`src/rtl/mdu_seq.sv`:
```
// Iterative multiply/divide sequencer owning the HI/LO registers.
// Radix-2 shift-add multiply and restoring divide over W steps, then a sign-fix cycle.
module mdu_seq #(
  parameter int W     = 32,
  parameter int CNT_W = $clog2(W) + 1
) (
  input  logic         clk,
  input  logic         rst,
  input  logic         start,
  input  logic [2:0]   mdu_op,
  input  logic [W-1:0] rs_val,
  input  logic [W-1:0] rt_val,
  input  logic         flush,
  output logic         busy,
  output logic         done,
  output logic [W-1:0] hi,
  output logic [W-1:0] lo
);

  localparam logic [2:0] OP_MULT  = 3'd1;
  localparam logic [2:0] OP_MULTU = 3'd2;
  localparam logic [2:0] OP_DIV   = 3'd3;
  localparam logic [2:0] OP_DIVU  = 3'd4;
  localparam logic [2:0] OP_MTHI  = 3'd5;
  localparam logic [2:0] OP_MTLO  = 3'd6;

  localparam logic [CNT_W-1:0] LAST_STEP = CNT_W'(W - 1);

  typedef enum logic [1:0] {
    S_IDLE,
    S_CALC,
    S_FIX
  } state_t;

  state_t           state;
  logic [CNT_W-1:0] cnt;
  logic             is_div;
  logic             neg_q;    // product or quotient must be negated
  logic             neg_r;    // remainder must be negated
  logic [W-1:0]     opb;      // multiplicand or divisor magnitude
  logic [W-1:0]     acc_h;    // product high half / partial remainder
  logic [W-1:0]     acc_l;    // multiplier shifting out, quotient shifting in

  // Issue-time operand conditioning
  logic         signed_op;
  logic         rs_neg;
  logic         rt_neg;
  logic [W-1:0] rs_mag;
  logic [W-1:0] rt_mag;

  // One iteration of each algorithm
  logic [W:0]   mul_sum;
  logic [W:0]   div_shift;
  logic         div_ok;
  logic [W-1:0] div_diff;

  // Final sign correction
  logic [2*W-1:0] prod_fix;
  logic [W-1:0]   quo_fix;
  logic [W-1:0]   rem_fix;

  // NOTE: every always_comb output gets a default first so no latch is inferred.
  always_comb begin
    signed_op = (mdu_op == OP_MULT) || (mdu_op == OP_DIV);
    rs_neg    = signed_op && rs_val[W-1];
    rt_neg    = signed_op && rt_val[W-1];
    rs_mag    = rs_neg ? -rs_val : rs_val;
    rt_mag    = rt_neg ? -rt_val : rt_val;
  end

  always_comb begin
    mul_sum   = {1'b0, acc_h} + (acc_l[0] ? {1'b0, opb} : {(W+1){1'b0}});
    div_shift = {acc_h, acc_l[W-1]};
    div_ok    = (div_shift >= {1'b0, opb});
    // Only consumed when div_ok, where the true difference is below opb and fits W bits.
    div_diff  = div_shift[W-1:0] - opb;
  end

  always_comb begin
    prod_fix = neg_q ? -{acc_h, acc_l} : {acc_h, acc_l};
    quo_fix  = neg_q ? -acc_l : acc_l;
    rem_fix  = neg_r ? -acc_h : acc_h;
  end

  assign busy = (state != S_IDLE);

  // NOTE: sequential state uses non-blocking assignments only, so every register
  // samples pre-edge values regardless of statement order.
  always_ff @(posedge clk) begin
    if (rst) begin
      state  <= S_IDLE;
      cnt    <= '0;
      is_div <= 1'b0;
      neg_q  <= 1'b0;
      neg_r  <= 1'b0;
      opb    <= '0;
      acc_h  <= '0;
      acc_l  <= '0;
      hi     <= '0;
      lo     <= '0;
      done   <= 1'b0;
    end else begin
      done <= 1'b0;
      case (state)
        S_IDLE: begin
          if (start && !flush) begin
            case (mdu_op)
              OP_MULT, OP_MULTU: begin
                is_div <= 1'b0;
                neg_q  <= rs_neg ^ rt_neg;
                neg_r  <= rs_neg;
                opb    <= rs_mag;
                acc_h  <= '0;
                acc_l  <= rt_mag;
                cnt    <= '0;
                state  <= S_CALC;
              end
              OP_DIV, OP_DIVU: begin
                is_div <= 1'b1;
                opb    <= rt_mag;
                cnt    <= '0;
                if (rt_val == '0) begin
                  // Divide by zero: preload the architectural result and let FIX write it unsigned.
                  neg_q <= 1'b0;
                  neg_r <= 1'b0;
                  acc_h <= rs_val;
                  acc_l <= '1;
                  state <= S_FIX;
                end else begin
                  neg_q <= rs_neg ^ rt_neg;
                  neg_r <= rs_neg;
                  acc_h <= '0;
                  acc_l <= rs_mag;
                  state <= S_CALC;
                end
              end
              OP_MTHI: hi <= rs_val;
              OP_MTLO: lo <= rs_val;
              default: ;
            endcase
          end
        end

        S_CALC: begin
          if (flush) begin
            state <= S_IDLE;
          end else begin
            if (is_div) begin
              acc_h <= div_ok ? div_diff : div_shift[W-1:0];
              acc_l <= {acc_l[W-2:0], div_ok};
            end else begin
              {acc_h, acc_l} <= {mul_sum, acc_l[W-1:1]};
            end
            cnt <= cnt + 1'b1;
            if (cnt == LAST_STEP) state <= S_FIX;
          end
        end

        S_FIX: begin
          if (!flush) begin
            if (is_div) begin
              hi <= rem_fix;
              lo <= quo_fix;
            end else begin
              {hi, lo} <= prod_fix;
            end
            done <= 1'b1;
          end
          state <= S_IDLE;
        end

        default: state <= S_IDLE;
      endcase
    end
  end

endmodule

```
`config.mk`:
```
export PLATFORM = ihp-sg13g2
export DESIGN_NAME = mdu_seq
export DESIGN_NICKNAME = d
export VERILOG_FILES = /design/src/rtl/mdu_seq.sv
export SDC_FILE = /design/constraint.sdc
export NUM_CORES = 1
export LEC_CHECK = 0
export BUFFER_PORTS_ARGS = -buffer_cell sg13g2_buf_2
export CELL_PAD_IN_SITES_DETAIL_PLACEMENT = 1
export CELL_PAD_IN_SITES_GLOBAL_PLACEMENT = 1
export CORE_MARGIN = 18
export CORE_UTILIZATION = 43
export DETAILED_ROUTE_END_ITERATION = 8
export MAX_ROUTING_LAYER = Metal4
export PLACE_DENSITY_LB_ADDON = 0.1
export RECOVER_POWER = 50
export SYNTH_ARGS = -nofsm -noshare
export SYNTH_HDL_FRONTEND = slang
export SYNTH_SLANG_ARGS = --single-unit
```
`constraint.sdc`:
```
create_clock -name clk -period 2.3 [get_ports clk]
set_input_delay 0.23 -clock clk [delete_from_list [all_inputs] [get_ports clk]]
set_output_delay 0.23 -clock clk [all_outputs]
set_load 0.02 [all_outputs]
```
==> summary.md, run 1 <==
| Metric | Value |
|---|---|
| Cell type group with the largest total delay on the critical path | `compound AO/OA/AOI/OAI gates` |
| TritonCTS clock tree | `built` |
| Via total after detailed routing | `21800` |
| Setup-violating endpoint count in the final report | `60` |
| Floorplan die height | `306 um` |
| Cell Chain, Critical Path | `buf_2, and2_1, o21ai_1, nand4_1, buf_4, a221oi_1, nor3_2, o21ai_1, buf_2, buf_8, buf_2, nand3_1, o21ai_1, xor2_1, nand2_1, xnor2_1, a221oi_1, nor2_1` |
| Mean Syn Cell Area | `11.9 sq um` |
| Wire length of the first global-routing pass | `167 mm` |
| Most used flip-flop cell after synthesis | `dfrbpq_1` |
| Total of flip-flops plus latches after synthesis | `172` |
| Initial DRT Pass Iterations | `5` |
| Total global-route track usage | `21.7%` |
| Share of the synthesized netlist area taken by xor and xnor gates | `10.9%` |
| Final Wtd Congestion | `0.678` |
| Ranking of synthesized cells by area | `dfrbpq_1 27%, a21oi_1 8.9%, o21ai_1 7.8%, xnor2_1 7.8%, nand2_1 7.7%` |
| Port-buffer cells | `136` |
| DRC Markers | `0` |
| Final Non-Filler Cells | `3358` |
| Vias/cell | `6.48` |
| Wirelength per Cell | `34.4 um` |
| Compound-Gate Fraction of Synth Area | `23.5%` |
| Antenna diode count | `0` |
| Critical Path Max Stage Delay | `280 ps` |
| Clk root buf | `buf_8` |
| H-tree depth | `5` |
| Fraction of final layout cells with drive strength greater than 1 | `10.6%` |
| Layout overhead on the synthesized area | `25.0%` |
| Leakage component of the power | `1880 nW` |
| Worst IR Drop VDD | `0.00607 V` |
| Power per Cell Area | `262 mW/mm^2` |
| Final design utilization | `54.3%` |
| Pins over their fanout limit | `1` |
| Endpoint of the worst register-to-register path | `acc_h[23]` |
| R2r startpoint | `acc_h[0]` |
| Post-placement cell count | `3220` |
| Area share of the leading cell type in the synthesized netlist | `26.8%` |
| Layout Skew | `17.2 ps` |
| Worst path buffer plus inverter count | `5` |
| Filler Cell Count | `5540` |
| Die width | `306 um` |
| Maximum fanout encountered on the critical timing path | `4` |
| Worst reg2reg setup slack | `-400 ps` |
| Result of the run | `finished, violations left` |
| Distinct cells, synth | `33` |
| Source-to-sink clock delay at the later pin of the worst-skew pair | `400 ps` |
| Critical Path Sink Type | `register` |
| Timing startpoint of the critical path | `acc_h[0]` |
| Required time at the endpoint of the critical path | `2580 ps` |
| Crit path depth | `18` |
| Hold/Removal Path Class | `in2reg` |
| Slew margin rel. | `75.0%` |
| Post-synthesis share of cell area spent on and, or, nand and nor gates | `26.8%` |
| Starting DRT DRC Count | `1730` |
| Combinational family with the most area after synthesis | `simple AND/OR/NAND/NOR gates` |
| Antenna violations before repair | `0` |
| Commonest cells after routing, fill and taps aside | `658 x buf_1, 321 x nand2_1, 272 x o21ai_1` |
| Core Footprint | `0.0724 sq mm` |
| Pre-CTS setup slack | `-461 ps` |
| DP Wirelength | `93.9 mm` |
| Vias in the first global route | `21500` |
| Clock Sink Count | `172` |
| FF-to-FF path depth | `18` |
| Slew at the pin closest to its max-slew limit | `627 ps` |
| Total standard cell area after synthesis | `0.0314 sq mm` |
| Period Utilization, post-route | `118%` |
| Kind of critical path | `reg2reg` |
| Hold Vio Cnt, Final | `0` |
| Final slew viol count | `0` |
| Number of nets in the layout | `3419` |
| RSZ-0062 raised after global routing | `yes` |
| Global-route congestion overflow total | `0` |
| Max-cap violations | `0` |
| Failing checks | `max-fanout violations, negative setup slack` |
| # Taps | `0` |
| Multiplexer fraction of the synthesized cell area | `1.67%` |
| Portion of the post-synthesis area used by sequential elements | `26.8%` |
| Tmin final | `2700 ps` |
| Boundary pin count | `137` |
| Smallest setup slack after layout | `-404 ps` |
| Detailed Route WL | `116 mm` |
| Clock-pin slew of the registers on the worst-case setup and hold paths | `40 ps` |
| Nature of the critical path startpoint | `register` |
| Biggest area consumer among synthesized cells | `dfrbpq_1` |
| Initial cell density of the core | `43.4%` |
| Pin count of the biggest net entering global routing | `17` |
| Max frequency | `370 MHz` |
| Die footprint | `0.0939 sq mm` |
| Arr. time, crit path | `2990 ps` |
| Max stage delay cell, worst path | `o21ai_1` |
| Row cnt | `71` |
| Longest Clk Path Bufs | `3` |
| Mapped Cells | `2633` |
| Num CTS Buffers | `49` |
| Most common library cell in the layout ignoring fill and taps | `buf_1` |
| Antenna Violating Nets Remaining | `0` |
| Post-layout power | `10.3 mW` |
| Warnings, synthesis | `1` |
| Capturing element of the worst setup path | `acc_h[23]` |
power breakdown:
group | internal (mW) | switching, mW
clock network | 2.09 | 1.15
logic | 1.12 | 1.65
registers | 4.20 | 0.0853
total | 7.41 | 2.88
what timing repair did:
item | in CTS | in global routing
pin swaps | 61 | 116
hold buffers | 0 | 0
setup endpoints to repair | 35 | 79
setup buffers | 44 | 44
gates resized for setup | 38 | 127
worst min-delay path by stage:
| stage | start | to | slack, ps | depth (start not counted) |
|---|---|---|---|---|
| 4_1_cts | rst | hi[24] | 20 | 2 |
| 5_1_grt | rst | hi[24] | 5 | 2 |
| 3_3_place_gp | lo[14] | lo[14] | 290 | 2 |
| 2_1_floorplan | cnt[3] | cnt[3] | 310 | 2 |
| 6_report | rst | hi[24] | 60 | 2 |
| 3_5_place_dp | lo[11] | lo[11] | 300 | 2 |
per-layer routing:
| metal | vias to the layer above | global-route usage [%] | wire (um) |
|---|---|---|---|
| Metal5 | - | - | 0 |
| Metal4 | 0 | 1.50 | 9730 |
| Metal3 | 1035 | 24.1 | 49300 |
| Metal2 | 10500 | 38.9 | 56600 |
| Metal1 | 10300 | - | - |
worst register-to-register path, stage delays in order, from the launching register on:
cell and delay, ps:
dfrbpq_1 190, buf_2 100, and2_1 80, o21ai_1 150, nand4_1 240, buf_4 140, a221oi_1 230, nor3_2 80
o21ai_1 280, buf_2 170, buf_8 80, buf_2 80, nand3_1 160, o21ai_1 90, xor2_1 140, nand2_1 80
xnor2_1 110, a221oi_1 150, nor2_1 50
state kept, by name (all words and copies together), names as in the netlist:
name and flops:
neg_q 1, done 1, opb 32, is_div 1, acc_h 32, acc_l 32, hi 32, cnt 6
state 2, neg_r 1, lo 32
logic make-up after synthesis:
family / Yosys count
buffers and inverters: 446
muxes: 29
xor gates and xnor gates: 235
DFF: 172
AOI/OAI and AO/OA: 745
other: 1
and+or+nand+nor: 1005
cell usage after synthesis (14+ instances only):
| cell type | count |
|---|---|
| a22oi_1 | 52 |
| inv_1 | 89 |
| nand4_1 | 14 |
| nor4_1 | 27 |
| xor2_1 | 67 |
| or2_1 | 23 |
| xnor2_1 | 168 |
| nand3_1 | 62 |
| a21o_1 | 38 |
| mux2_1 | 29 |
| nor2b_1 | 41 |
| nor2_1 | 267 |
| and3_1 | 17 |
| o21ai_1 | 272 |
| buf_2 | 32 |
| a21oi_1 | 307 |
| nand2_1 | 333 |
| or3_1 | 15 |
| nor3_1 | 78 |
| dfrbpq_1 | 172 |
| buf_1 | 313 |
| a221oi_1 | 76 |
| and2_1 | 41 |
| nand2b_1 | 48 |
stage by stage:
step,hold slack (ps),TNS (ps),area [sq um]
2_1_floorplan,307,-116,32700
3_3_place_gp,292,-15300,36300
3_5_place_dp,297,-18460,36300
4_1_cts,17.7,-5280,38300
5_1_grt,4.92,-25140,39300
6_report,63.8,-13430,39300
layout make-up:
type	count	area, sq um	share of cell area (%)
Clock buffer	49	1500	3.83
Multi-Input combinational cell	2014	20300	51.6
Clock inverter	12	65.3	0.166
Inverter	89	486	1.24
Tie cell	172	1250	3.18
Timing Repair Buffer	850	7270	18.5
Sequential cell	172	8430	21.5
No activity file was read; power rests on OpenSTA's default activity.
==> run 2: changes to the inputs <==
ABC_AREA = 1   (was not set)
CORE_UTILIZATION = 42   (was 43)
==> run 2 against run 1 <==
Largest power group unchanged; area after synthesis shrank 12%; critical endpoint is now hi[29]; non-clock buffer count grew 198; combinational power grew 13%; critical path type unchanged; total power grew 4.7%; final cell count grew 1.2%; core utilization grew 4.9 points; hold slack gained 59 ps; first-iteration DRC count grew 14%; the flow still finishes with violations (max-fanout violations, negative setup slack); die area shrank 8.8%; clock skew grew 10 ps; via count is essentially flat; final area shrank 2.3%.
==> summary.md, run 2 <==
| Metric | Value |
|---|---|
| Maximum fanout encountered on the critical timing path | `4 (unchanged)` |
| Clock Sink Count | `172 (unchanged)` |
| Hold Vio Cnt, Final | `0 (unchanged)` |
| Longest Clk Path Bufs | `3 (unchanged)` |
| Tmin final | `3840 ps (+1140 ps)` |
| Num CTS Buffers | `49 (unchanged)` |
| Floorplan die height | `293 um (-4.5%)` |
| Global-route congestion overflow total | `0 (unchanged)` |
| Layout overhead on the synthesized area | `38.8%` |
| Worst IR Drop VDD | `0.0107 V (+76%)` |
| Smallest setup slack after layout | `-1540 ps (-1140 ps)` |
| Most common cell in the netlist | `a21oi_1` |
| Wire length of the first global-routing pass | `165 mm (-1.2%)` |
| Number of nets in the layout | `3460 (+1.2%)` |
| Commonest cells after routing, fill and taps aside | `844 x buf_1, 319 x a21oi_1, 286 x o21ai_1` |
| Final design instance area without fill | `0.0384 sq mm (-2.3%)` |
| DRC Markers | `0 (unchanged)` |
| Mapped Cells | `2339 (-11%)` |
| Port-buffer cells | `136 (unchanged)` |
| Hold/Removal Path Class | `in2reg` |
| Wirelength per Cell | `33.9 um (-1.5%)` |
| Biggest area consumer among synthesized cells | `dfrbpq_1` |
| Warnings, synthesis | `1 (unchanged)` |
| Detailed Route WL | `115 mm (-0.35%)` |
| Most numerous cell on the critical path | `nor2_2` |
| Pin count of the biggest net entering global routing | `17 (unchanged)` |
| Clk network pwr share | `30.1% (-1.3 points)` |
| Switching portion of total power | `29.4% (+1.5 points)` |
| Core Footprint | `0.0649 sq mm (-10%)` |
| Period Utilization, post-route | `167% (+50 points)` |
| H-tree depth | `5 (unchanged)` |
| Boundary pin count | `137 (unchanged)` |
| Clk root buf | `buf_8` |
| Via total after detailed routing | `21800 (+0.060%)` |
| Layout Skew | `27.4 ps (+10.2 ps)` |
| Routed length on Metal4 | `12.5 mm (+29%)` |
| Max-cap violations | `0 (unchanged)` |
| Total standard cell area after synthesis | `0.0276 sq mm (-12%)` |
| Required time at the endpoint of the critical path | `2570 ps (about the same)` |
| Result of the run | `finished, violations left` |
| Timing startpoint of the critical path | `acc_l[0]` |
| Mean Syn Cell Area | `11.8 sq um (-0.99%)` |
| DP Wirelength | `82.9 mm (-12%)` |
| Critical Path Max Stage Delay | `200 ps (-80 ps)` |
| Antenna Violating Nets Remaining | `0 (unchanged)` |
| Portion of the post-synthesis area used by sequential elements | `30.5% (+3.7 points)` |
| Area share of the leading cell type in the synthesized netlist | `30.5% (+3.7 points)` |
| Filler Cell Count | `5036 (-9.1%)` |
| Failing checks | `max-fanout violations, negative setup slack` |
| # Taps | `0 (unchanged)` |
| Hold path start | `rs_val[21]` |
| Clock-pin slew of the registers on the worst-case setup and hold paths | `40 ps (about the same)` |
| List of most frequent post-synthesis cells | `418 x a21oi_1, 286 x o21ai_1, 279 x nand2_1` |
| Slew margin rel. | `78.3% (+3.3 points)` |
| Gate power share | `29.0% (+2.0 points)` |
| Wire length on Metal2 | `55.9 mm (-1.2%)` |
| DR WL Metal3 | `46.7 mm (-5.2%)` |
| Power per Cell Area | `281 mW/mm^2 (+7.1%)` |
| Placed cell area | `0.0337 sq mm (-7.2%)` |
| Internal Pwr Total | `7.60 mW (+2.6%)` |
| Critical Path Sink Type | `register` |
| Slew at the pin closest to its max-slew limit | `545 ps (-82.3 ps)` |
| Most common library cell in the layout ignoring fill and taps | `buf_1` |
| Ranking of synthesized cells by area | `dfrbpq_1 30%, a21oi_1 14%, o21ai_1 9.4%, nand2_1 7.3%, nor2_1 5.1%` |
| Antenna diode count | `0 (unchanged)` |
| R2r startpoint | `acc_l[0]` |
| Max frequency | `260 MHz (-30%)` |
| Initial DRT Pass Iterations | `5 (unchanged)` |
| Vias in the first global route | `21200 (-1.5%)` |
| Total of flip-flops plus latches after synthesis | `172 (unchanged)` |
| Fraction of final layout cells with drive strength greater than 1 | `15.5% (+4.9 points)` |
| Vias/cell | `6.41 (-1.1%)` |
| Initial cell density of the core | `42.6% (-0.83 points)` |
| Starting DRT DRC Count | `1975 (+14%)` |
| Total global-route track usage | `23.6% (+1.8 points)` |
| Arr. time, crit path | `4120 ps (+1130 ps)` |
| Distinct cells, synth | `34 (+3.0%)` |
| Setup-violating endpoint count in the final report | `125 (+110%)` |
| Die width | `293 um (-4.5%)` |
| Pins over their fanout limit | `1 (unchanged)` |
| Final slew viol count | `0 (unchanged)` |
| TritonCTS clock tree | `built` |
| Hold slack final | `123 ps (+59.1 ps)` |
| Nature of the critical path startpoint | `register` |
| RSZ-0062 raised after global routing | `yes` |
| Antenna violations before repair | `0 (unchanged)` |
| Die footprint | `0.0856 sq mm (-8.8%)` |
| Source-to-sink clock delay at the later pin of the worst-skew pair | `400 ps (about the same)` |
| Final Wtd Congestion | `0.652 (-3.9%)` |
| Row cnt | `67 (-5.6%)` |
| Most used flip-flop cell after synthesis | `dfrbpq_1` |
| Leakage component of the power | `1460 nW (-22%)` |
| Kind of critical path | `reg2reg` |
| Sequential group share of total power | `40.9% (-0.7 points)` |
| Sw power | `3.17 mW (+10%)` |
| Max stage delay cell, worst path | `dfrbpq_2` |
==> run 2: cell families (layout without fill, tap and decap cells) <==
family                 after synthesis  count (layout)  share of synthesized area [%]
AND/OR/NAND/NOR                    836             836                           25.2
AO/OA/AOI/OAI                      793             793                           27.3
XOR/XNOR                            92              92                           4.83
flip-flops                         172             172                           30.5
other                                1             172                         0.0262
buffers and inverters              445            1334                           12.2
==> run 2: power by group through the flow <==
stage                     Clock, mW  Sequential (mW)  Combinational, mW
after floorplan                   0             4.42               1.41
after global placement            0             4.43               2.35
after detailed placement          0             4.44               2.44
after CTS                      3.20             4.40               2.75
after global routing           3.39             4.42               3.37
final                          3.24             4.41               3.12
==> run 2: metrics by stage <==
| stage | instances | setup TNS [ps] | util, % | power, mW | setup slack, ps |
|---|---|---|---|---|---|
| global placement | 3112 | -119570 | 51.9 | 6.78 | -1200 |
| floorplan | 2510 | -80450 | - | 5.84 | -1120 |
| CTS | 3418 | -109880 | 57.5 | 10.3 | -1240 |
| global route | 3399 | -172400 | 59.1 | 11.2 | -1800 |
| finish | 3399 | -146640 | 59.1 | 10.8 | -1540 |
| detailed placement | 3112 | -144490 | 51.9 | 6.87 | -1490 |
==> run 2: final timing paths <==
kind / to / slack (ps) / cells after the start
worst max-delay path: hi[29] / -1540 / 45
worst min-delay path: acc_h[21] / 120 / 3
worst max register to register: hi[29] / -1540 / 45
worst min register to register: cnt[4] / 280 / 2
==> run 2: critical path, delay by kind of cell (launching register included) <==
| kind | cells | cell delay (ps) |
|---|---|---|
| buf+inv | 9 | 540 |
| flops | 1 | 200 |
| compound gates | 3 | 290 |
| simple gates | 33 | 2700 |
==> run 2: cell type report <==
| cell class | instances | area [sq um] | share of cell area, % |
|---|---|---|---|
| tie cells | 172 | 1250 | 3.25 |
| clock inverters | 12 | 65.3 | 0.170 |
| multi-input cells | 1721 | 16800 | 43.7 |
| clock buffers | 49 | 1500 | 3.92 |
| inverters | 225 | 1320 | 3.44 |
| flip-flops and latches | 172 | 8430 | 22.0 |
| repair buffers | 1048 | 9040 | 23.5 |
==> run 2: metal layers <==
| layer | vias to the layer above | global-route usage (%) | part of all wire [%] |
|---|---|---|---|
| Metal4 | 0 | 2.59 | 11 |
| Metal1 | 9923 | - | - |
| Metal5 | - | - | 0 |
| Metal3 | 1449 | 25.0 | 41 |
| Metal2 | 10400 | 42.7 | 49 |
==> run 2: what timing repair did <==
action	in CTS	in global routing
hold endpoints to repair	4	0
pin swaps	34	116
resized for setup	61	210
hold buffers	2	0
endpoints found under the setup margin	119	131
setup buffers	244	125
